--- src/rtl/drec_pkg.sv ---
// Shared definitions for the recorder SDRAM arbiter: FSM state encoding and command direction constants.
package drec_pkg;
  typedef enum logic [1:0] {
    ST_IDLE    = 2'd0,
    ST_ISSUE   = 2'd1,
    ST_WAIT_RD = 2'd2
  } drec_state_e;

  localparam logic CMD_WR = 1'b1;
  localparam logic CMD_RD = 1'b0;
endpackage

--- src/rtl/drec_sdram_arbiter_if.sv ---
// Bundle of recorder-side and SDRAM-side signals around the arbiter; slave is the arbiter's view.
interface drec_sdram_arbiter_if #(
  parameter int AW = 24,
  parameter int DW = 16
);
  logic          wr_enable;
  logic [AW-1:0] wr_addr;
  logic [DW-1:0] wr_data;
  logic          rd_enable;
  logic [AW-1:0] rd_addr;
  logic [DW-1:0] rd_data;
  logic          rd_data_rdy;
  logic          rd_data_ack;
  logic          cmd_valid;
  logic          cmd_ready;
  logic          cmd_we;
  logic [AW-1:0] cmd_addr;
  logic [DW-1:0] cmd_wdata;
  logic          rsp_valid;
  logic [DW-1:0] rsp_data;
  logic          overrun;
  logic          rd_timeout;

  modport slave (
    input  wr_enable, wr_addr, wr_data, rd_enable, rd_addr, rd_data_ack,
           cmd_ready, rsp_valid, rsp_data,
    output rd_data, rd_data_rdy, cmd_valid, cmd_we, cmd_addr, cmd_wdata,
           overrun, rd_timeout
  );

  modport master (
    output wr_enable, wr_addr, wr_data, rd_enable, rd_addr, rd_data_ack,
           cmd_ready, rsp_valid, rsp_data,
    input  rd_data, rd_data_rdy, cmd_valid, cmd_we, cmd_addr, cmd_wdata,
           overrun, rd_timeout
  );
endinterface

--- src/rtl/drec_arb_slot.sv ---
// One-deep pending request register. A clear and a new capture in the same cycle leave the slot full
// with the new request; a capture into a full slot that is not being cleared is dropped.
module drec_arb_slot #(
  parameter int AW = 24,
  parameter int DW = 16
) (
  input  logic          clk,
  input  logic          rst_n,
  input  logic          en,
  input  logic [AW-1:0] addr,
  input  logic [DW-1:0] data,
  input  logic          clr,
  output logic          full,
  output logic [AW-1:0] q_addr,
  output logic [DW-1:0] q_data,
  output logic          drop
);
  assign drop = en & full & ~clr;

  always_ff @(posedge clk) begin
    if (!rst_n) begin
      full   <= 1'b0;
      q_addr <= '0;
      q_data <= '0;
    end else if (en && (!full || clr)) begin
      full   <= 1'b1;
      q_addr <= addr;
      q_data <= data;
    end else if (clr) begin
      full <= 1'b0;
    end
  end
endmodule

--- src/rtl/drec_sdram_arbiter.sv ---
// Arbitrates record writes and play reads onto the single SDRAM command port, writes first.
// Defining DREC_ARB_STATS_EN adds saturating drop/timeout counters as extra outputs.
module drec_sdram_arbiter
  import drec_pkg::*;
#(
  parameter int AW     = 24,
  parameter int DW     = 16,
  parameter int RD_TMO = 255
) (
  input  logic                 clk,
  input  logic                 rst_n,
  drec_sdram_arbiter_if.slave  bus
`ifdef DREC_ARB_STATS_EN
  ,
  output logic [15:0]          wr_drop_cnt,
  output logic [15:0]          rd_drop_cnt,
  output logic [15:0]          tmo_cnt
`endif
);
  logic          wr_full, rd_full, wr_drop, rd_drop, wr_clr, rd_clr;
  logic [AW-1:0] wr_q_addr, rd_q_addr;
  logic [DW-1:0] wr_q_data, rd_q_data;

  drec_state_e   state, state_nxt;
  logic          we_q, we_nxt;
  logic          cmd_valid, tmo_load, tmo_hit, rsp_take;
  logic [7:0]    tmo_left;
  logic [DW-1:0] rd_data_q;
  logic          rdy_q, overrun_q, rd_timeout_q;

  drec_arb_slot #(.AW(AW), .DW(DW)) u_wr_slot (
    .clk(clk), .rst_n(rst_n), .en(bus.wr_enable), .addr(bus.wr_addr), .data(bus.wr_data),
    .clr(wr_clr), .full(wr_full), .q_addr(wr_q_addr), .q_data(wr_q_data), .drop(wr_drop)
  );

  drec_arb_slot #(.AW(AW), .DW(DW)) u_rd_slot (
    .clk(clk), .rst_n(rst_n), .en(bus.rd_enable), .addr(bus.rd_addr), .data('0),
    .clr(rd_clr), .full(rd_full), .q_addr(rd_q_addr), .q_data(rd_q_data), .drop(rd_drop)
  );

  always_ff @(posedge clk) begin
    if (!rst_n) state <= ST_IDLE;
    else        state <= state_nxt;
  end

  always_comb begin
    state_nxt = state;
    we_nxt    = we_q;
    cmd_valid = 1'b0;
    wr_clr    = 1'b0;
    rd_clr    = 1'b0;
    tmo_load  = 1'b0;
    tmo_hit   = 1'b0;
    rsp_take  = 1'b0;
    case (state)
      ST_IDLE: begin
        if (wr_full) begin
          we_nxt    = CMD_WR;
          state_nxt = ST_ISSUE;
        end else if (rd_full && !rdy_q) begin
          we_nxt    = CMD_RD;
          state_nxt = ST_ISSUE;
        end
      end
      ST_ISSUE: begin
        cmd_valid = 1'b1;
        if (bus.cmd_ready) begin
          if (we_q == CMD_WR) begin
            wr_clr    = 1'b1;
            state_nxt = ST_IDLE;
          end else begin
            rd_clr    = 1'b1;
            tmo_load  = 1'b1;
            state_nxt = ST_WAIT_RD;
          end
        end
      end
      ST_WAIT_RD: begin
        if (bus.rsp_valid) begin
          rsp_take  = 1'b1;
          state_nxt = ST_IDLE;
        end else if (tmo_left <= 8'd1) begin
          tmo_hit   = 1'b1;
          state_nxt = ST_IDLE;
        end
      end
      default: state_nxt = ST_IDLE;
    endcase
  end

  always_ff @(posedge clk) begin
    if (!rst_n) begin
      we_q         <= 1'b0;
      tmo_left     <= 8'd0;
      rd_data_q    <= '0;
      rdy_q        <= 1'b0;
      overrun_q    <= 1'b0;
      rd_timeout_q <= 1'b0;
    end else begin
      we_q <= we_nxt;
      if (tmo_load)
        tmo_left <= 8'(RD_TMO);
      else if (state == ST_WAIT_RD && tmo_left != 8'd0)
        tmo_left <= tmo_left - 8'd1;
      if (rsp_take) begin
        rd_data_q <= bus.rsp_data;
        rdy_q     <= 1'b1;
      end else if (rdy_q && bus.rd_data_ack) begin
        rdy_q <= 1'b0;
      end
      overrun_q    <= overrun_q | wr_drop | rd_drop;
      rd_timeout_q <= rd_timeout_q | tmo_hit;
    end
  end

  // Command fields read as zero outside ISSUE so the port is quiet after reset
  assign bus.cmd_valid   = cmd_valid;
  assign bus.cmd_we      = cmd_valid & we_q;
  assign bus.cmd_addr    = cmd_valid ? (we_q ? wr_q_addr : rd_q_addr) : '0;
  assign bus.cmd_wdata   = cmd_valid ? (we_q ? wr_q_data : rd_q_data) : '0;
  assign bus.rd_data     = rd_data_q;
  assign bus.rd_data_rdy = rdy_q;
  assign bus.overrun     = overrun_q;
  assign bus.rd_timeout  = rd_timeout_q;

`ifdef DREC_ARB_STATS_EN
  always_ff @(posedge clk) begin
    if (!rst_n) begin
      wr_drop_cnt <= 16'd0;
      rd_drop_cnt <= 16'd0;
      tmo_cnt     <= 16'd0;
    end else begin
      if (wr_drop && wr_drop_cnt != 16'hFFFF) wr_drop_cnt <= wr_drop_cnt + 16'd1;
      if (rd_drop && rd_drop_cnt != 16'hFFFF) rd_drop_cnt <= rd_drop_cnt + 16'd1;
      if (tmo_hit && tmo_cnt != 16'hFFFF)     tmo_cnt     <= tmo_cnt + 16'd1;
    end
  end
`endif
endmodule

--- src/flat_wrapper.sv ---
// flat-port wrapper written by rule: the top's interface ports become plain ports
module drec_sdram_arbiter_flat import drec_pkg::*;
#(
  parameter int AW     = 24,
  parameter int DW     = 16,
  parameter int RD_TMO = 255
)
  (clk, rst_n, bus_wr_enable, bus_wr_addr, bus_wr_data, bus_rd_enable, bus_rd_addr, bus_rd_data_ack, bus_cmd_ready, bus_rsp_valid, bus_rsp_data, bus_rd_data, bus_rd_data_rdy, bus_cmd_valid, bus_cmd_we, bus_cmd_addr, bus_cmd_wdata, bus_overrun, bus_rd_timeout);
  drec_sdram_arbiter_if #(.AW(AW), .DW(DW)) bus_i ();
  input  logic clk;
  input  logic rst_n;
  input wire logic [$bits(bus_i.wr_enable)-1:0] bus_wr_enable;
  input wire logic [$bits(bus_i.wr_addr)-1:0] bus_wr_addr;
  input wire logic [$bits(bus_i.wr_data)-1:0] bus_wr_data;
  input wire logic [$bits(bus_i.rd_enable)-1:0] bus_rd_enable;
  input wire logic [$bits(bus_i.rd_addr)-1:0] bus_rd_addr;
  input wire logic [$bits(bus_i.rd_data_ack)-1:0] bus_rd_data_ack;
  input wire logic [$bits(bus_i.cmd_ready)-1:0] bus_cmd_ready;
  input wire logic [$bits(bus_i.rsp_valid)-1:0] bus_rsp_valid;
  input wire logic [$bits(bus_i.rsp_data)-1:0] bus_rsp_data;
  output wire logic [$bits(bus_i.rd_data)-1:0] bus_rd_data;
  output wire logic [$bits(bus_i.rd_data_rdy)-1:0] bus_rd_data_rdy;
  output wire logic [$bits(bus_i.cmd_valid)-1:0] bus_cmd_valid;
  output wire logic [$bits(bus_i.cmd_we)-1:0] bus_cmd_we;
  output wire logic [$bits(bus_i.cmd_addr)-1:0] bus_cmd_addr;
  output wire logic [$bits(bus_i.cmd_wdata)-1:0] bus_cmd_wdata;
  output wire logic [$bits(bus_i.overrun)-1:0] bus_overrun;
  output wire logic [$bits(bus_i.rd_timeout)-1:0] bus_rd_timeout;
  assign bus_i.wr_enable = bus_wr_enable;
  assign bus_i.wr_addr = bus_wr_addr;
  assign bus_i.wr_data = bus_wr_data;
  assign bus_i.rd_enable = bus_rd_enable;
  assign bus_i.rd_addr = bus_rd_addr;
  assign bus_i.rd_data_ack = bus_rd_data_ack;
  assign bus_i.cmd_ready = bus_cmd_ready;
  assign bus_i.rsp_valid = bus_rsp_valid;
  assign bus_i.rsp_data = bus_rsp_data;
  assign bus_rd_data = bus_i.rd_data;
  assign bus_rd_data_rdy = bus_i.rd_data_rdy;
  assign bus_cmd_valid = bus_i.cmd_valid;
  assign bus_cmd_we = bus_i.cmd_we;
  assign bus_cmd_addr = bus_i.cmd_addr;
  assign bus_cmd_wdata = bus_i.cmd_wdata;
  assign bus_overrun = bus_i.overrun;
  assign bus_rd_timeout = bus_i.rd_timeout;
  drec_sdram_arbiter #(.AW(AW), .DW(DW), .RD_TMO(RD_TMO)) u_core (.clk(clk), .rst_n(rst_n), .bus(bus_i));
endmodule
--- config.mk ---
export PLATFORM = asap7
export DESIGN_NAME = drec_sdram_arbiter_flat
export DESIGN_NICKNAME = d
export VERILOG_FILES = /design/src/rtl/drec_pkg.sv /design/src/rtl/drec_sdram_arbiter_if.sv /design/src/rtl/drec_arb_slot.sv /design/src/rtl/drec_sdram_arbiter.sv /design/src/flat_wrapper.sv
export SDC_FILE = /design/constraint.sdc
export NUM_CORES = 1
export LEC_CHECK = 0
export CAP_MARGIN = 20
export CORE_ASPECT_RATIO = 2
export CORE_MARGIN = 1
export CORE_UTILIZATION = 30
export CORNER = BC
export DETAILED_ROUTE_END_ITERATION = 10
export DONT_BUFFER_PORTS = 1
export PLACE_DENSITY_LB_ADDON = 0.12
export SYNTH_ARGS = -nofsm -noshare
export SYNTH_HDL_FRONTEND = slang
export SYNTH_SLANG_ARGS = --single-unit
--- constraint.sdc ---
# times in ps, capacitances in fF
create_clock -name clk -period 203 [get_ports clk]
set_clock_uncertainty 20 [all_clocks]
set_input_delay 20.3 -clock clk [delete_from_list [all_inputs] [get_ports clk]]
set_output_delay 20.3 -clock clk [all_outputs]
set_load 1 [all_outputs]
--- asap7_excerpts/config.mk ---
# Some lines of asap7/config.mk
# The design's config.mk overrides what is set with ?=.
export DONT_USE_CELLS          = *x1p*_ASAP7* *xp*_ASAP7*
export DONT_USE_CELLS          += SDF* ICG*
export PLACE_DENSITY ?= 0.60
export MIN_ROUTING_LAYER       ?= M2
export MIN_CLK_ROUTING_LAYER   ?= M4
export MAX_ROUTING_LAYER       ?= M7
--- asap7_excerpts/tech.lef ---
# Some lines of asap7/lef/asap7_tech_1x_201209.lef
LAYER M2
  TYPE ROUTING ;
  DIRECTION HORIZONTAL ;
  WIDTH 0.018 ;
  PITCH 0.045 0.036 ;
END M2
LAYER M3
  TYPE ROUTING ;
  DIRECTION VERTICAL ;
  PITCH 0.036 ;
  WIDTH 0.018 ;
END M3
LAYER M4
  TYPE ROUTING ;
  DIRECTION HORIZONTAL ;
  PITCH 0.048 ;
  WIDTH 0.024 ;
END M4
LAYER M5
  TYPE ROUTING ;
  DIRECTION VERTICAL ;
  PITCH 0.048 ;
  WIDTH 0.024 ;
END M5
LAYER M6
  TYPE ROUTING ;
  DIRECTION HORIZONTAL ;
  PITCH 0.064 ;
  WIDTH 0.032 ;
END M6
LAYER M7
  TYPE ROUTING ;
  DIRECTION VERTICAL ;
  PITCH 0.064 ;
  WIDTH 0.032 ;
  TYPE ROUTING ;
  DIRECTION VERTICAL ;
END M7
# Some lines of asap7/lef/asap7sc7p5t_28_R_1x_220121a.lef
SITE asap7sc7p5t
  CLASS CORE ;
  SIZE 0.054 BY 0.270 ;
END asap7sc7p5t
--- asap7_excerpts/setRC.tcl ---
# Some lines of asap7/setRC.tcl
# kohm/um and fF/um, for estimates until the routed wires are extracted.
set_layer_rc -layer M2 -resistance 4.62311E-02 -capacitance 1.84542E-01
set_layer_rc -layer M3 -resistance 3.63251E-02 -capacitance 1.53955E-01
set_layer_rc -layer M4 -resistance 2.03083E-02 -capacitance 1.89434E-01
set_layer_rc -layer M5 -resistance 1.93005E-02 -capacitance 1.71593E-01
set_layer_rc -layer M6 -resistance 1.18619E-02 -capacitance 1.76146E-01
set_layer_rc -layer M7 -resistance 1.25311E-02 -capacitance 1.47030E-01
set_wire_rc -signal -resistance 3.23151E-02 -capacitance 1.73323E-01
set_wire_rc -clock -resistance 5.13971E-02 -capacitance 1.44549E-01
--- asap7_excerpts/cells.lib ---
/* Parts of the Liberty data used for synthesis and timing (excerpt, values as in the source). It
   holds, for a selection of cell families, the type with the most total area after synthesis (run
   1). Some cells of the worst setup path after synthesis (run 1) are included. Some of that path's
   arcs have their delay table, with only the index points near the path's slews and loads. Of an
   arc's conditions, only those that set its delay on the path are kept. Units and nominal
   conditions, the same in each file, are given once. Everything else is left out. */
/* asap7/lib/NLDM/asap7sc7p5t_AO_RVT_FF_nldm_211120.lib.gz */
library (asap7sc7p5t_AO_RVT_FF_nldm_211120) {
  delay_model : table_lookup;
  capacitive_load_unit (1,ff);
  leakage_power_unit : "1pW";
  time_unit : "1ps";
  voltage_unit : "1V";
  input_threshold_pct_fall : 50;
  input_threshold_pct_rise : 50;
  nom_temperature : 0;
  nom_voltage : 0.77;
  output_threshold_pct_fall : 50;
  output_threshold_pct_rise : 50;
  slew_lower_threshold_pct_fall : 10;
  slew_lower_threshold_pct_rise : 10;
  slew_upper_threshold_pct_fall : 90;
  slew_upper_threshold_pct_rise : 90;
  operating_conditions (PVT_0P77V_0C) {
    process : 1;
    temperature : 0;
    voltage : 0.77;
  }
  lu_table_template (delay_template_7x7_x1) {
    variable_1 : input_net_transition;
    variable_2 : total_output_net_capacitance;
  }
  cell (AO21x1_ASAP7_75t_R) {
    area : 0.08748;
    leakage_power () {
      value : 82.0151;
    }
    pin (Y) {
      direction : output;
      function : "(A1 * A2) + (B)";
    }
    pin (A1) {
      direction : input;
      capacitance : 0.620008;
      rise_capacitance : 0.620008;
      fall_capacitance : 0.611597;
    }
    pin (A2) {
      direction : input;
      capacitance : 0.634173;
      rise_capacitance : 0.634173;
      fall_capacitance : 0.634001;
    }
    pin (B) {
      direction : input;
      capacitance : 0.634463;
      rise_capacitance : 0.626818;
      fall_capacitance : 0.634463;
    }
  }
  cell (AO221x1_ASAP7_75t_R) {
    area : 0.1458;
    pin (Y) {
      direction : output;
      function : "(A1 * A2) + (B1 * B2) + (C)";
      timing () {
        related_pin : "B1";
        timing_sense : positive_unate;
        timing_type : combinational;
        when : "(A1 * !A2 * B2 * !C)";
        cell_fall (delay_template_7x7_x1) {
          index_1 ("40, 80, 160");
          index_2 ("0.72, 1.44");
          values ( \
            "27.4806, 30.0588", \
            "33.7214, 36.3988", \
            "42.3718, 45.2778" \
          );
        }
      }
    }
    pin (A1) {
      direction : input;
      capacitance : 0.524398;
      rise_capacitance : 0.51688;
      fall_capacitance : 0.524398;
    }
    pin (A2) {
      direction : input;
      capacitance : 0.490212;
      rise_capacitance : 0.487368;
      fall_capacitance : 0.490212;
    }
    pin (B1) {
      direction : input;
      capacitance : 0.570435;
      rise_capacitance : 0.570421;
      fall_capacitance : 0.570435;
    }
    pin (B2) {
      direction : input;
      capacitance : 0.537586;
      rise_capacitance : 0.537586;
      fall_capacitance : 0.532511;
    }
    pin (C) {
      direction : input;
      capacitance : 0.534412;
      rise_capacitance : 0.526688;
      fall_capacitance : 0.534412;
    }
  }
  cell (AOI211x1_ASAP7_75t_R) {
    area : 0.17496;
    pin (Y) {
      direction : output;
      function : "(!A1 * !B * !C) + (!A2 * !B * !C)";
      timing () {
        related_pin : "A1";
        timing_sense : negative_unate;
        timing_type : combinational;
        cell_fall (delay_template_7x7_x1) {
          index_1 ("10, 20, 40");
          index_2 ("2.88, 5.76, 11.52");
          values ( \
            "21.05, 32.618, 55.6875", \
            "22.98, 34.6337, 57.7447", \
            "26.8467, 38.7082, 61.7836" \
          );
        }
      }
    }
    pin (A1) {
      direction : input;
      capacitance : 0.91577;
      rise_capacitance : 0.9071;
      fall_capacitance : 0.91577;
    }
    pin (A2) {
      direction : input;
      capacitance : 0.997;
      rise_capacitance : 0.981187;
      fall_capacitance : 0.997;
    }
    pin (B) {
      direction : input;
      capacitance : 0.975073;
      rise_capacitance : 0.958762;
      fall_capacitance : 0.975073;
    }
    pin (C) {
      direction : input;
      capacitance : 1.05968;
      rise_capacitance : 1.05968;
      fall_capacitance : 1.05803;
    }
  }
}
/* asap7/lib/NLDM/asap7sc7p5t_INVBUF_RVT_FF_nldm_220122.lib.gz */
library (asap7sc7p5t_INVBUF_RVT_FF_nldm_211120) {
  cell (INVx1_ASAP7_75t_R) {
    area : 0.04374;
    leakage_power () {
      value : 32.6162;
    }
    pin (Y) {
      direction : output;
      function : "!A";
    }
    pin (A) {
      direction : input;
      capacitance : 0.683716;
      rise_capacitance : 0.683678;
      fall_capacitance : 0.683716;
    }
  }
}
/* asap7/lib/NLDM/asap7sc7p5t_OA_RVT_FF_nldm_211120.lib.gz */
library (asap7sc7p5t_OA_RVT_FF_nldm_211120) {
  lu_table_template (delay_template_7x7_x1) {
    variable_1 : input_net_transition;
    variable_2 : total_output_net_capacitance;
  }
  cell (OA211x2_ASAP7_75t_R) {
    area : 0.11664;
    leakage_power () {
      value : 109.87;
    }
    pin (Y) {
      direction : output;
      function : "(A1 * B * C) + (A2 * B * C)";
      timing () {
        related_pin : "B";
        timing_sense : positive_unate;
        timing_type : combinational;
        when : "(A1 * A2 * C)";
        cell_fall (delay_template_7x7_x1) {
          index_1 ("5, 10");
          index_2 ("1.44, 2.88, 5.76");
          values ( \
            "25.5709, 28.4498, 33.0229", \
            "27.1545, 30.0301, 34.6137" \
          );
        }
      }
    }
    pin (A1) {
      direction : input;
      capacitance : 0.541166;
      rise_capacitance : 0.536639;
      fall_capacitance : 0.541166;
    }
    pin (A2) {
      direction : input;
      capacitance : 0.570419;
      rise_capacitance : 0.570067;
      fall_capacitance : 0.570419;
    }
    pin (B) {
      direction : input;
      capacitance : 0.437017;
      rise_capacitance : 0.437017;
      fall_capacitance : 0.430291;
    }
    pin (C) {
      direction : input;
      capacitance : 0.447261;
      rise_capacitance : 0.447261;
      fall_capacitance : 0.439142;
    }
  }
}
/* asap7/lib/NLDM/asap7sc7p5t_SIMPLE_RVT_FF_nldm_211120.lib.gz */
library (asap7sc7p5t_SIMPLE_RVT_FF_nldm_250407) {
  lu_table_template (delay_template_7x7) {
    variable_1 : input_net_transition;
    variable_2 : total_output_net_capacitance;
  }
  cell (AND4x2_ASAP7_75t_R) {
    area : 0.11664;
    pin (Y) {
      direction : output;
      function : "(A * B * C * D)";
      timing () {
        related_pin : "B";
        timing_sense : positive_unate;
        timing_type : combinational;
        cell_rise (delay_template_7x7) {
          index_1 ("20, 40");
          index_2 ("2.88, 5.76");
          values ( \
            "31.3066, 36.6259", \
            "35.1173, 40.4947" \
          );
        }
      }
    }
    pin (A) {
      direction : input;
      capacitance : 0.656848;
      rise_capacitance : 0.655768;
      fall_capacitance : 0.656848;
    }
    pin (B) {
      direction : input;
      capacitance : 0.613642;
      rise_capacitance : 0.613642;
      fall_capacitance : 0.602716;
    }
    pin (C) {
      direction : input;
      capacitance : 0.611367;
      rise_capacitance : 0.611367;
      fall_capacitance : 0.600087;
    }
    pin (D) {
      direction : input;
      capacitance : 0.629098;
      rise_capacitance : 0.629098;
      fall_capacitance : 0.616871;
    }
  }
  cell (OR2x2_ASAP7_75t_R) {
    area : 0.08748;
    cell_leakage_power : 106.799;
    leakage_power () {
      value : 106.799;
    }
    pin (Y) {
      direction : output;
      function : "(A) + (B)";
    }
    pin (A) {
      direction : input;
      capacitance : 0.574119;
      rise_capacitance : 0.561511;
      fall_capacitance : 0.574119;
    }
    pin (B) {
      direction : input;
      capacitance : 0.572042;
      rise_capacitance : 0.572042;
      fall_capacitance : 0.571471;
    }
  }
}
/* asap7/lib/NLDM/asap7sc7p5t_SEQ_RVT_FF_nldm_220123.lib */
library (asap7sc7p5t_SEQ_RVT_FF_nldm_220123) {
  lu_table_template (delay_template_7x7) {
    variable_1 : input_net_transition;
    variable_2 : total_output_net_capacitance;
  }
  cell (DFFHQNx1_ASAP7_75t_R) {
    area : 0.2916;
    leakage_power () {
      value : 150.698;
    }
    pin (QN) {
      direction : output;
      function : "IQN";
      timing () {
        related_pin : "CLK";
        timing_sense : non_unate;
        timing_type : rising_edge;
        cell_rise (delay_template_7x7) {
          index_1 ("5, 10, 20");
          index_2 ("2.88, 5.76");
          values ( \
            "42.5329, 51.6495", \
            "44.0722, 53.2093", \
            "46.6707, 55.7888" \
          );
        }
      }
    }
    pin (CLK) {
      direction : input;
      capacitance : 0.52201;
      rise_capacitance : 0.517449;
      fall_capacitance : 0.52201;
    }
    pin (D) {
      direction : input;
      capacitance : 0.62135;
      rise_capacitance : 0.62135;
      fall_capacitance : 0.619256;
    }
    ff (IQN,IQNN) {
      clocked_on : "CLK";
      next_state : "!D";
    }
  }
}
# [Use of the excerpt's cells after synthesis (run 1)]
[synth_cells_by_type] cell="DFFHQNx1" count=96 total_area_um2=27.994
[synth_cells_by_type] cell="OA211x2" count=108 total_area_um2=12.597
[synth_cells_by_type] cell="AO21x1" count=68 total_area_um2=5.949
[synth_cells_by_type] cell="OR2x2" count=56 total_area_um2=4.899
[synth_cells_by_type] cell="INVx1" count=96 total_area_um2=4.199
[synth_cells_by_type] cell="AND4x2" count=3 total_area_um2=0.350
[synth_cells_by_type] cell="AOI211x1" count=1 total_area_um2=0.175
[synth_cells_by_type] cell="AO221x1" count=1 total_area_um2=0.146
[synth_cells_by_type] cell="other types (22)" count=148 total_area_um2=13.384
[synth_cells_by_type] cell="total" count=577 total_area_um2=69.692

# [Worst setup path after synthesis (run 1), arc by arc]
# OpenSTA, ideal clock, no wires.
[synth_launch] kind="register -> register" launch_clk_at_ps=0.0
[synth_arcs] cell="DFFHQNx1" arc="CLK -> QN" edges="rise -> rise" input_transition_ps=0.0 fanout=7 output_load_fF=4.20 cell_delay_ps=45.2
[synth_arcs] cell="AND4x2" arc="B -> Y" edges="rise -> rise" input_transition_ps=33.3 fanout=5 output_load_fF=4.72 cell_delay_ps=37.3
[synth_arcs] cell="AOI211x1" arc="A1 -> Y" edges="rise -> fall" input_transition_ps=22.3 fanout=6 output_load_fF=4.86 cell_delay_ps=31.5
[synth_arcs] cell="AO221x1" arc="B1 -> Y" edges="fall -> fall" input_transition_ps=53.3 fanout=1 output_load_fF=0.43 cell_delay_ps=28.5
[synth_arcs] cell="OA211x2" arc="B -> Y" edges="fall -> fall" input_transition_ps=8.3 fanout=1 output_load_fF=0.62 cell_delay_ps=25.0
[synth_path_end] arrival_time_ps=167.4 required_ps=172.9 slack_ps=5.5

==> results summary, run 1 <==
The maximum fanout along the worst path is 6. The core area came out at roughly 230 sq um. The data arrival time at the worst-slack endpoint came out at 225 ps. Global routing used 2.637% of the available M4 tracks. The total M3 wirelength after detailed routing is between 1000 and 1500 um. The largest family of logic cells by synthesized area is compound AO/OA/AOI/OAI gates. After clock tree synthesis, the clock-pin slew on the worst setup and hold paths is around 14 ps. The flop and latch count out of synthesis is 96. Registers are responsible for a little over two fifths of the overall power. The detailed-route wire length came out at 1998 um. The number of sinks driven by the clock tree is between 90 and 100.

Synthesis produced a netlist with a net count of ~660. TritonCTS built the clock tree. The required time of the critical path is ~220 ps.

TritonCTS created 9 clock buffers. Cells fill between 40% and 50% of the core in the end. The fraction of M3 tracks used by global routing came out at between 10% and 20%. The mean cell area of the mapped netlist is between 0.1 and 0.15 sq um.

The remaining antenna violation count is 0. Global routing consumed, on the M2 layer, 14.44% of the routing resources. The cell count after synthesis came out at approximately 580. The maximum frequency from static timing analysis came out at roughly 4.7 GHz. The length of routed wiring on M2 came out at a little under 700 um. Summed over all layers, the global routing overflow is 0.

The switching share of power came out at 26.50%. The run finished, with violations left. The ratio of routed vias to standard cells came out at between 6 and 7.

Relative to the synthesized area, the layout overhead comes to 33.81%. Setup repair after global routing could not meet its margin everywhere. The checks that failed: negative setup slack. The number of hold violations in the final report is 0. Setup violations remaining at the end of the flow were counted as slightly below 100.

The shortest clock period the worst path allows after layout is approximately 210 ps. The residual DRC count is 0. The HPWL after detailed placement is around 1300 um. Cells with a size suffix above 1 make up a little under three fifths of the layout. The simple-gate area share of the yosys netlist is 17.70%. After detailed routing, the average wire length per cell comes to ~2.1 um. The worst path setup slack after routing is -8.525 ps.

The count of pins over their slew limit is 0. The net total in the final layout is 860. The via count of the first global-routing pass came out at 5508. The count of standard-cell rows is around 80. In this run the power density over the cells is approximately 21000 mW/mm^2. The maximum number of pins on one net before global-route repair came out at approximately 100.

The maximum clock path buffer count is 2. In the global route stage, overall resource usage came out at ~7.5%. The worst setup path is launched from a register. The worst-case setup slack after placement is approximately 9 ps. Max-cap violations in this run came to 0. The arithmetic-cell share of the synthesized area counting full adders, half adders and majority gates came out at 0%. The worst hold path belongs to the class in -> reg. The peak supply drop is ~8000 uV. The count of buffers added on input and output ports is 0. The total power is about 1.9 mW. Counting distinct cell types in the post-synthesis netlist gives 30. The transition at the pin with the smallest max-transition slack is 255.9 ps. The worst pin sits at a relative slew slack of ~20%. Summed over all nets, the switching power comes to roughly 0.51 mW.

After Yosys synthesis, XOR and XNOR cells account for less than 1% of the synthesized area. The worst setup path is captured at a register. Clock latency on the worst-skew pair, taken at its later pin, is between 40 and 50 ps. The wire length of the first global-routing pass came out at roughly 2900 um.

The DRC marker count from the first detailed-route iteration came out at ~210. Per report_power, the combinational group accounts for 25.5% of the total. The Yosys warning count came out at 1. The effective utilization at floorplan came out at roughly 30%. The vertical die dimension is 23.55 um.

The compound-cell area share of the yosys netlist came out at between 30% and 40%. The sequential area share after synthesis is 40.17%. roughly 150 I/O pins were placed. The H-tree generated during clock tree synthesis spans 3 levels.

The cell area after technology mapping came out at roughly 70 sq um. The overall via count from detail_route came out at between 5000 and 6000. The number of search-and-repair iterations in the first detailed-routing pass is 4.

In this run the static leakage power is between 60 and 70 nW. The worst setup path is of the reg -> reg kind. The internal power is between 1 and 1.5 mW.

From left edge to right edge, the die measures 12.78 um. The share of total power dissipated in the clock network is 32.2%. The portion of the clock cycle consumed by the worst path in the final layout came out at 104.2%. The weighted congestion at the end of routability-driven global placement is roughly 0.55. The library cell used as clock root buffer is BUFx8_ASAP7_75t_R.

The length of routed M4 wiring is between 150 and 200 um. The die covers about 300 sq um. 0 antenna diodes ended up in the layout. The routing layer with the top usage in global route is M3.
==> power by group through the flow <==
stage	combinational [mW]	clock, mW	sequential (mW)
floorplan	0.310	0	0.841
global placement	0.348	0	0.839
detailed placement	0.350	0	0.839
CTS	0.453	0.632	0.817
global route	0.514	0.652	0.819
finish	0.493	0.621	0.817
==> state kept, by name (all words and copies together) (netlist names) <==
name	count
u_core.u_rd_slot.q_addr	24
u_core.bus.rd_data	16
u_core.u_wr_slot.q_data	16
u_core.bus.rd_data_rdy	1
u_core.bus.overrun	1
u_core.state	2
u_core.u_rd_slot.full	1
u_core.we_q	1
u_core.tmo_left	8
u_core.bus.rd_timeout	1
u_core.u_wr_slot.q_addr	24
u_core.u_wr_slot.full	1
==> critical path, stage by stage, from the launching register on <==
cell and delay [ps]:
DFFHQNx1_ASAP7_75t_R 45, BUFx3_ASAP7_75t_R 22, BUFx3_ASAP7_75t_R 15, AND2x4_ASAP7_75t_R 14
AO31x2_ASAP7_75t_R 25, NAND2x2_ASAP7_75t_R 21, BUFx6f_ASAP7_75t_R 17, OA211x2_ASAP7_75t_R 20
==> kinds of logic after synthesis <==
group,count (synthesis)
xor gates and xnor gates,1
AOI/OAI and AO/OA,197
and+or+nand+nor,137
buffers and inverters,146
DFF,96
==> worst paths after layout <==
| kind | start | endpoint | slack (ps) | cells past startpoint |
|---|---|---|---|---|
| worst max-delay path | u_core.we_q$_SDFFE_PN0P_ | u_core.u_rd_slot.q_addr[10]$_SDFFE_PN0P_ | -9 | 7 |
| worst min-delay path | bus_rd_addr[14] | u_core.u_rd_slot.q_addr[14]$_SDFFE_PN0P_ | 2 | 4 |
| worst max register to register | u_core.we_q$_SDFFE_PN0P_ | u_core.u_rd_slot.q_addr[10]$_SDFFE_PN0P_ | -9 | 7 |
| worst min register to register | u_core.bus.rd_timeout$_SDFF_PN0_ | u_core.bus.rd_timeout$_SDFF_PN0_ | 29 | 2 |
==> layout by cell type (no fill, tap or decap), drive strengths merged <==
master	instances
AO221	1
OA211	108
AO22	1
OR4	1
AND5	3
DFFHQN	96
NAND2	32
OA31	1
NAND3	1
NOR2	21
OR2	56
BUF	247
AND2	5
OA21	8
OR3	4
AO222	1
OAI21	2
AO21	68
AND4	4
AOI21	4
INV	100
AOI211	1
AO32	1
AO31	1
AND3	9
NOR3	1
XNOR2	1
==> stage by stage <==
step                TNS [ps]  hold slack (ps)  area [sq um]  cells
finish                -397.1            2.228         93.25    936
global route          -947.4           0.3342         93.25    936
detailed placement         0            7.365         73.67    718
global placement           0            7.088         73.67    718
CTS                   -224.8           -8.772         88.75    892
floorplan                  0            4.564         69.69    577
==> timing repair <==
item	4_1_cts	5_1_grt
gates resized for setup	22	36
setup buffers	6	5
pin swaps	2	11
hold endpoints to repair	96	41
cloned	4	7
endpoints found under the setup margin	41	51
hold buffers	149	32
==> cell type report <==
| cell class | instances | area [sq um] |
|---|---|---|
| Fill cell | 1143 | 136.0 |
| Multi-Input combinational cell | 335 | 34.15 |
| Sequential cell | 96 | 27.99 |
| Timing Repair Buffer | 233 | 19.33 |
| Tap cell | 158 | 4.607 |
| Inverter | 98 | 4.330 |
| Clock buffer | 14 | 2.668 |
| Clock inverter | 2 | 0.1750 |
==> synth_stat cells, drive strengths merged <==
cell / count / share of area (%)
OA211: 108 / 18
INV: 98 / 6.2
DFFHQN: 96 / 40
AO21: 68 / 8.5
OR2: 56 / 7.0
BUF: 48 / 5.2
NAND2: 32 / 4.0
NOR2: 21 / 2.6
AND3: 9 / 1.1
OA21: 8 / 1.2
AND2: 5 / 0.63
AND4: 4 / 0.65
AOI21: 4 / 0.67
OR3: 4 / 0.50
AND5: 3 / 0.50
OAI21: 2 / 0.33
AO221: 1 / 0.21
AO222: 1 / 0.25
AO22: 1 / 0.19
AO31: 1 / 0.33
AO32: 1 / 0.17
AOI211: 1 / 0.25
NAND3: 1 / 0.23
NOR3: 1 / 0.23
OA31: 1 / 0.31
OR4: 1 / 0.15
XNOR2: 1 / 0.23
==> routing by layer <==
layer	vias up	share of wire (%)
M2	3105	35
M6	0	0
M4	79	7.9
M7	-	0
M5	0	5.3
M3	322	52
M1	2330	-
Power figures use the tool's default switching activity.
==> run 2: changes to the inputs <==
- clock period: 203 -> 195 ps (I/O delays scaled with it)
==> results summary, run 2 (same netlist as run 1, synthesis figures left out) <==
The run finished, with violations left. The checks that failed: negative setup slack. The maximum frequency from static timing analysis came out at 4.762 GHz (+0.73%). The vertical die dimension is 23.55 um (unchanged).

The fraction of M3 tracks used by global routing came to 15.55% (-0.50 points). The critical path goes through BUFx3 -> OR4x1 -> AOI21x1 -> BUFx3 -> BUFx6f -> OA211x2. The clock latency reported for the late side of the worst-skew pair came out at 42 ps (about the same). The maximum number of pins on one net before global-route repair is 98 (unchanged).

The biggest cell delay along the critical path came out at 49 ps (+5 ps). By instance count, the cell type seen most on the critical path is BUFx3_ASAP7_75t_R. The highest-delay cell along the critical path is DFFHQNx2_ASAP7_75t_R. The worst setup path is captured at a register.

The non-filler instance count after layout is 934 (-0.21%). The worst path setup slack after routing is -14.99 ps (-6.463 ps). The portion of the clock cycle consumed by the worst path in the final layout came to 107.7% (+3.5 points). The count of pins over their slew limit is 0 (unchanged). The global-route track usage on M4 came out at 3.310% (+0.67 points). The setup violation total in the final timing report came out at 105 (+7.1%). The count of standard-cell rows is 79 (unchanged).

The peak supply drop came to 8556 uV (+7.1%). The H-tree depth came out at 3 (unchanged). The number of sinks driven by the clock tree is 96 (unchanged). The required time of the critical path is 209 ps (-7 ps). The maximum fanout along the worst path is 5 (-1). The routing layer with the top usage in global route is M3. The setup path with the least slack is of type reg -> reg. The count of max-cap constraint violations came to 0 (unchanged).

The number of search-and-repair iterations in the first detailed-routing pass is 4 (unchanged). The shortest clock period the worst path allows after layout is 210.0 ps (-1.537 ps). The remaining antenna violation count is 0 (unchanged). The core area is 229.2 sq um (unchanged).

Setup repair after global routing could not meet its margin everywhere. The net total in the final layout came to 859 (-0.12%). The leakage power is 60.37 nW (-1.8%).

The final hold slack came to 2.215 ps (-0.01378 ps). The remaining global-route overflow came out at 0 (unchanged). The ratio of total power to cell area is 20310 mW/mm^2 (-1.9%).

The library cells used most frequently in the layout, excluding fill and tap cells, are BUFx2_ASAP7_75t_R (184), OA211x2_ASAP7_75t_R (108), INVx1_ASAP7_75t_R (96), DFFHQNx1_ASAP7_75t_R (95), AO21x1_ASAP7_75t_R (68). The overall track demand over capacity in global routing was 7.469% (-0.039 points). The number of I/O pins was 148 (unchanged). The final-layout fill cell count is 1177 (+3.0%). The count of port buffers added during placement is 0 (unchanged). The tightest min-delay check is of the in -> reg type.

The number of inserted diodes is 0 (unchanged). The largest registers in the layout are u_core.u_rd_slot.q_addr x24, u_core.u_wr_slot.q_addr x24. The accumulated negative setup slack came out at -934.5 ps (-537.4 ps).

The transition at the pin with the smallest max-transition slack was 231.7 ps (-24.16 ps). The number of hold violations in the final report came out at 0 (unchanged). The data arrival time at the worst-slack endpoint is 224 ps (about the same). TritonCTS built the clock tree. The overall die area came to 300.9 sq um (unchanged). The routed wirelength normalized by instance count came to 2.035 um (-4.7%). The HPWL after detailed placement is 1266 um (-1.3%). The routing usage on M2 is 14.43% (about the same). The clock buffer count from CTS is 9 (unchanged).

Compared with the post-synthesis result, the final layout area differs by 32.80%. CTS placed an instance of BUFx8_ASAP7_75t_R at the clock tree root. The detailed-route wire length came out at 1901 um (-4.9%). The maximum clock path buffer count was 2 (unchanged). The library cell used most frequently in the layout, excluding fill and tap cells, is BUFx2_ASAP7_75t_R. The width of the chip came out at 12.78 um (unchanged). The wire length of the first global-routing pass is 2846 um (-0.59%).

The via count of the first global-routing pass was 5542 (+0.62%). The headroom to the max-slew limit is 27.59% (+7.6 points). The overall via count from detail_route was 5758 (-1.3%). The startpoint type of the worst setup path is a register. The ratio of routed vias to standard cells is 6.165 (-1.1%). The share of final-layout standard cells stronger than drive strength 1 was 56.57% (-0.24 points). The weighted congestion at the end of routability-driven global placement came out at 0.5403 (-1.9%). The number of instances in the placed design is 719 (+0.14%). The clock-pin transition on the worst setup and hold timing paths is 13 ps (about the same). The residual DRC count is 0 (unchanged). The DRC marker count from the first detailed-route iteration was 164 (-23%). The effective utilization at floorplan came out at 30.41% (unchanged).
## run 2: worst paths after layout
check	startpoint	end	slack, ps	cells after the start
worst max-delay path	u_core.we_q$_SDFFE_PN0P_	u_core.u_wr_slot.q_data[3]$_SDFFE_PN0P_	-15	6
worst min-delay path	bus_rd_addr[1]	u_core.u_rd_slot.q_addr[1]$_SDFFE_PN0P_	2	4
worst max register to register	u_core.we_q$_SDFFE_PN0P_	u_core.u_wr_slot.q_data[3]$_SDFFE_PN0P_	-15	6
worst min register to register	u_core.tmo_left[7]$_SDFFE_PN0P_	u_core.tmo_left[7]$_SDFFE_PN0P_	29	2
## run 2: metal layers
metal | share of wire (%) | wire (um)
M7 | 0 | 0
M6 | 0 | 0
M5 | 5.3 | 100
M4 | 8.4 | 160
M3 | 51 | 966
M2 | 35 | 674
## run 2: layout make-up
type	instances	area, sq um	area share, %
Inverter	98	4.316	4.663
Multi-Input combinational cell	335	34.02	36.75
Tap cell	158	4.607	4.978
Timing Repair Buffer	232	19.51	21.08
Sequential cell	96	28.01	30.26
Clock buffer	15	2.100	2.268
## run 2: through the flow
step | utilization (%) | power (mW) | setup WS, ps | cell area (sq um)
after floorplan | - | 1.198 | -2.454 | 69.69
after global placement | 32.26 | 1.242 | 6.640 | 73.94
after detailed placement | 32.26 | 1.243 | 4.898 | 73.94
after CTS | 39.11 | 1.870 | -17.28 | 89.65
after global routing | 40.38 | 1.936 | -22.06 | 92.55
final | 40.38 | 1.880 | -14.99 | 92.55
## run 2: critical path, delay by kind of cell, from the launching register on
kind	cells	cell delay, ps
buf+inv	3	54
simple gates	1	33
flops	1	49
compound gates	2	44
## run 2: report_power, final
group	switching [mW]	internal, mW
combinational	0.221	0.293
sequential	0.0328	0.819
clock	0.254	0.260
total	0.508	1.37
## run 2: repair_timing
item | in CTS | in global routing
endpoints found under the hold margin | 96 | 29
setup buffers | 10 | 2
gates resized for setup | 33 | 11
setup endpoints to repair | 42 | 121
pin swaps | 1 | 2
cloned | 5 | 3
hold buffers | 151 | 29
==> run 3: changes to the inputs <==
- MAX_ROUTING_LAYER: not set -> M5
==> results summary, run 3 (same netlist as run 1, synthesis figures left out) <==
The flow ran to the end, but the final reports show violations. The final reports fail on negative setup slack. The remaining antenna violation count is 0 (unchanged). The wire length of the first global-routing pass is 2896 um (+1.8%). The routed wirelength normalized by instance count is 2.128 um (+4.6%). The peak supply drop is 8633 uV (+0.90%). The final core utilization was 41.71% (+1.3 points). The setup violation total in the final timing report came out at 123 (+17%).

The worst-case setup slack after placement came to 4.426 ps (-0.4715 ps). The DRC marker count from the first detailed-route iteration was 115 (-30%). The shortest clock period the worst path allows after layout is 214.6 ps (+4.580 ps). The data arrival time at the worst-slack endpoint came out at 229 ps (+5 ps). The maximum fanout along the worst path is 12 (+7). The via count of the first global-routing pass came out at 5649 (+1.9%).

The portion of the clock cycle consumed by the worst path in the final layout came out at 110.0% (+2.3 points). The accumulated negative setup slack came out at -1302 ps (-367.9 ps). The number of inserted diodes came out at 0 (unchanged).

The residual DRC count is 0 (unchanged). The width of the chip came out at 12.78 um (unchanged). The vertical die dimension is 23.55 um (unchanged).

The ratio of routed vias to standard cells is 6.178 (+0.21%). CTS placed an instance of BUFx8_ASAP7_75t_R at the clock tree root. The HPWL after detailed placement is 1255 um (-0.87%). The required time of the critical path is 209 ps (about the same). The overall die area came out at 300.9 sq um (unchanged). The maximum number of pins on one net before global-route repair came to 98 (unchanged). The count of max-cap constraint violations came out at 0 (unchanged). The remaining global-route overflow is 0 (unchanged). The final design instance area without fill came out at 95.62 sq um (+3.3%). By startpoint and endpoint, the worst setup path is classified as reg -> reg. The placement-stage cell area came out at 73.94 sq um (unchanged). The number of hold violations in the final report is 0 (unchanged). Leaving out fill and tap cells, the most frequent cells in the layout are BUFx2_ASAP7_75t_R (181), OA211x2_ASAP7_75t_R (108), INVx1_ASAP7_75t_R (96), DFFHQNx1_ASAP7_75t_R (95), AO21x1_ASAP7_75t_R (68). The count of port buffers added during placement is 0 (unchanged). Leaving out fill and tap cells, the most frequent cell in the layout is BUFx2_ASAP7_75t_R.

The largest registers in the layout are u_core.u_rd_slot.q_addr x24, u_core.u_wr_slot.q_addr x24. The net total in the final layout is 876 (+2.0%). Setup repair after global routing could not meet its margin everywhere.

The overall track demand over capacity in global routing came out at 9.871% (+2.4 points). The clock-pin transition on the worst setup and hold timing paths came to 14 ps (about the same). The headroom to the max-slew limit came out at 30.97% (+3.4 points). The top layer used by detailed routing is M5. The weighted congestion at the end of routability-driven global placement is 0.5950 (+10%).

The number of search-and-repair iterations in the first detailed-routing pass is 3 (-1). The worst path setup slack after routing was -19.57 ps (-4.580 ps). The length of routed wiring on M2 was 710 um (+5.3%). The transition at the pin with the smallest max-transition slack is 220.9 ps (-10.84 ps). The core area is 229.2 sq um (unchanged). The maximum clock path buffer count came out at 2 (unchanged).

The startpoint type of the worst setup path is a register. The number of sinks driven by the clock tree came to 96 (unchanged). The total power came out at 1.920 mW (+2.2%). The number of I/O pins was 148 (unchanged). The effective utilization at floorplan is 30.41% (unchanged). STA classifies the critical path endpoint as a register. The class of the most critical hold timing path is in -> reg. The detailed-route wire length came out at 2022 um (+6.4%). The TritonCTS clock tree is done. The clock buffer count from CTS is 9 (unchanged).

The clock latency reported for the late side of the worst-skew pair came to 42 ps (about the same). The ratio of total power to cell area is 20080 mW/mm^2 (-1.1%). The maximum frequency from static timing analysis came to 4.661 GHz (-2.1%). The leakage power is 65.61 nW (+8.7%).

The count of pins over their slew limit is 0 (unchanged). The final-layout fill cell count is 1173 (-0.34%). The share of final-layout standard cells stronger than drive strength 1 came out at 57.83% (+1.3 points). The H-tree depth is 3 (unchanged).

The count of standard-cell rows came out at 79 (unchanged). The length of routed M4 wiring came out at 157 um (-1.9%). The overall via count from detail_route is 5869 (+1.9%). The total M3 wirelength after detailed routing is 1050 um (+8.7%).

The signed area change from the synthesized netlist to the final layout came out at 37.20%.
## run 3: changes by cell type in the layout (fill, tap and decap cells not counted), moves of 2 or more
cell | previous run | this run
AND2x4_ASAP7_75t_R | 1 | 3
BUFx4f_ASAP7_75t_R | 5 | 3
BUFx6f_ASAP7_75t_R | 19 | 34
BUFx12f_ASAP7_75t_R | 3 | 5
BUFx3_ASAP7_75t_R | 26 | 28
BUFx2_ASAP7_75t_R | 184 | 181
## run 3: stage by stage
step | instances | hold WS (ps)
floorplan | 577 | 3.764
global placement | 719 | 6.375
detailed placement | 719 | 6.467
CTS | 898 | -9.123
global route | 950 | 0.1207
finish | 950 | 1.653
## run 3: layer usage
layer / up-vias / GRT usage (%)
M4: 83 / 3.020
M7: - / -
M5: 0 / 3.061
M3: 289 / 16.30
M1: 2361 / -
M6: 0 / -
M2: 3136 / 14.46
## run 3: layout make-up
class                      instances  area, sq um  share of cell area (%)
clock buffer                      14        2.143                   2.242
sequential                        96        28.01                   29.29
tap                              158        4.607                   4.819
multi-input combinational        336        34.41                   35.99
inverter                          98        4.316                   4.514
timing repair buffer             248        22.13                   23.15
## run 3: critical path, cell delays in order, from the launching register on
cell                  delay, ps
DFFHQNx2_ASAP7_75t_R         51
BUFx6f_ASAP7_75t_R           19
OR4x2_ASAP7_75t_R            39
AOI21x1_ASAP7_75t_R          20
BUFx6f_ASAP7_75t_R           19
BUFx6f_ASAP7_75t_R           15
OA211x2_ASAP7_75t_R          21
## run 3: path summary, 6_finish.rpt
check	from	endpoint	slack, ps	depth (start not counted)
max	u_core.we_q$_SDFFE_PN0P_	u_core.u_wr_slot.q_addr[11]$_SDFFE_PN0P_	-20	6
max reg2reg	u_core.we_q$_SDFFE_PN0P_	u_core.u_wr_slot.q_addr[11]$_SDFFE_PN0P_	-20	6
min reg2reg	u_core.tmo_left[7]$_SDFFE_PN0P_	u_core.tmo_left[7]$_SDFFE_PN0P_	29	2
min	bus_rd_addr[1]	u_core.u_rd_slot.q_addr[1]$_SDFFE_PN0P_	2	4
## run 3: power breakdown
part	internal, mW	total (mW)	switching, mW
clock	0.275	0.528	0.252
sequential	0.819	0.852	0.0332
combinational	0.312	0.541	0.229
total	1.41	1.92	0.514
## run 3: repair_timing
action	in CTS	in global routing
resized for setup	36	49
gates cloned	6	11
endpoints found under the setup margin	42	126
hold endpoints to repair	96	35
pin swaps	8	14
hold buffers	150	27
setup buffers	9	14
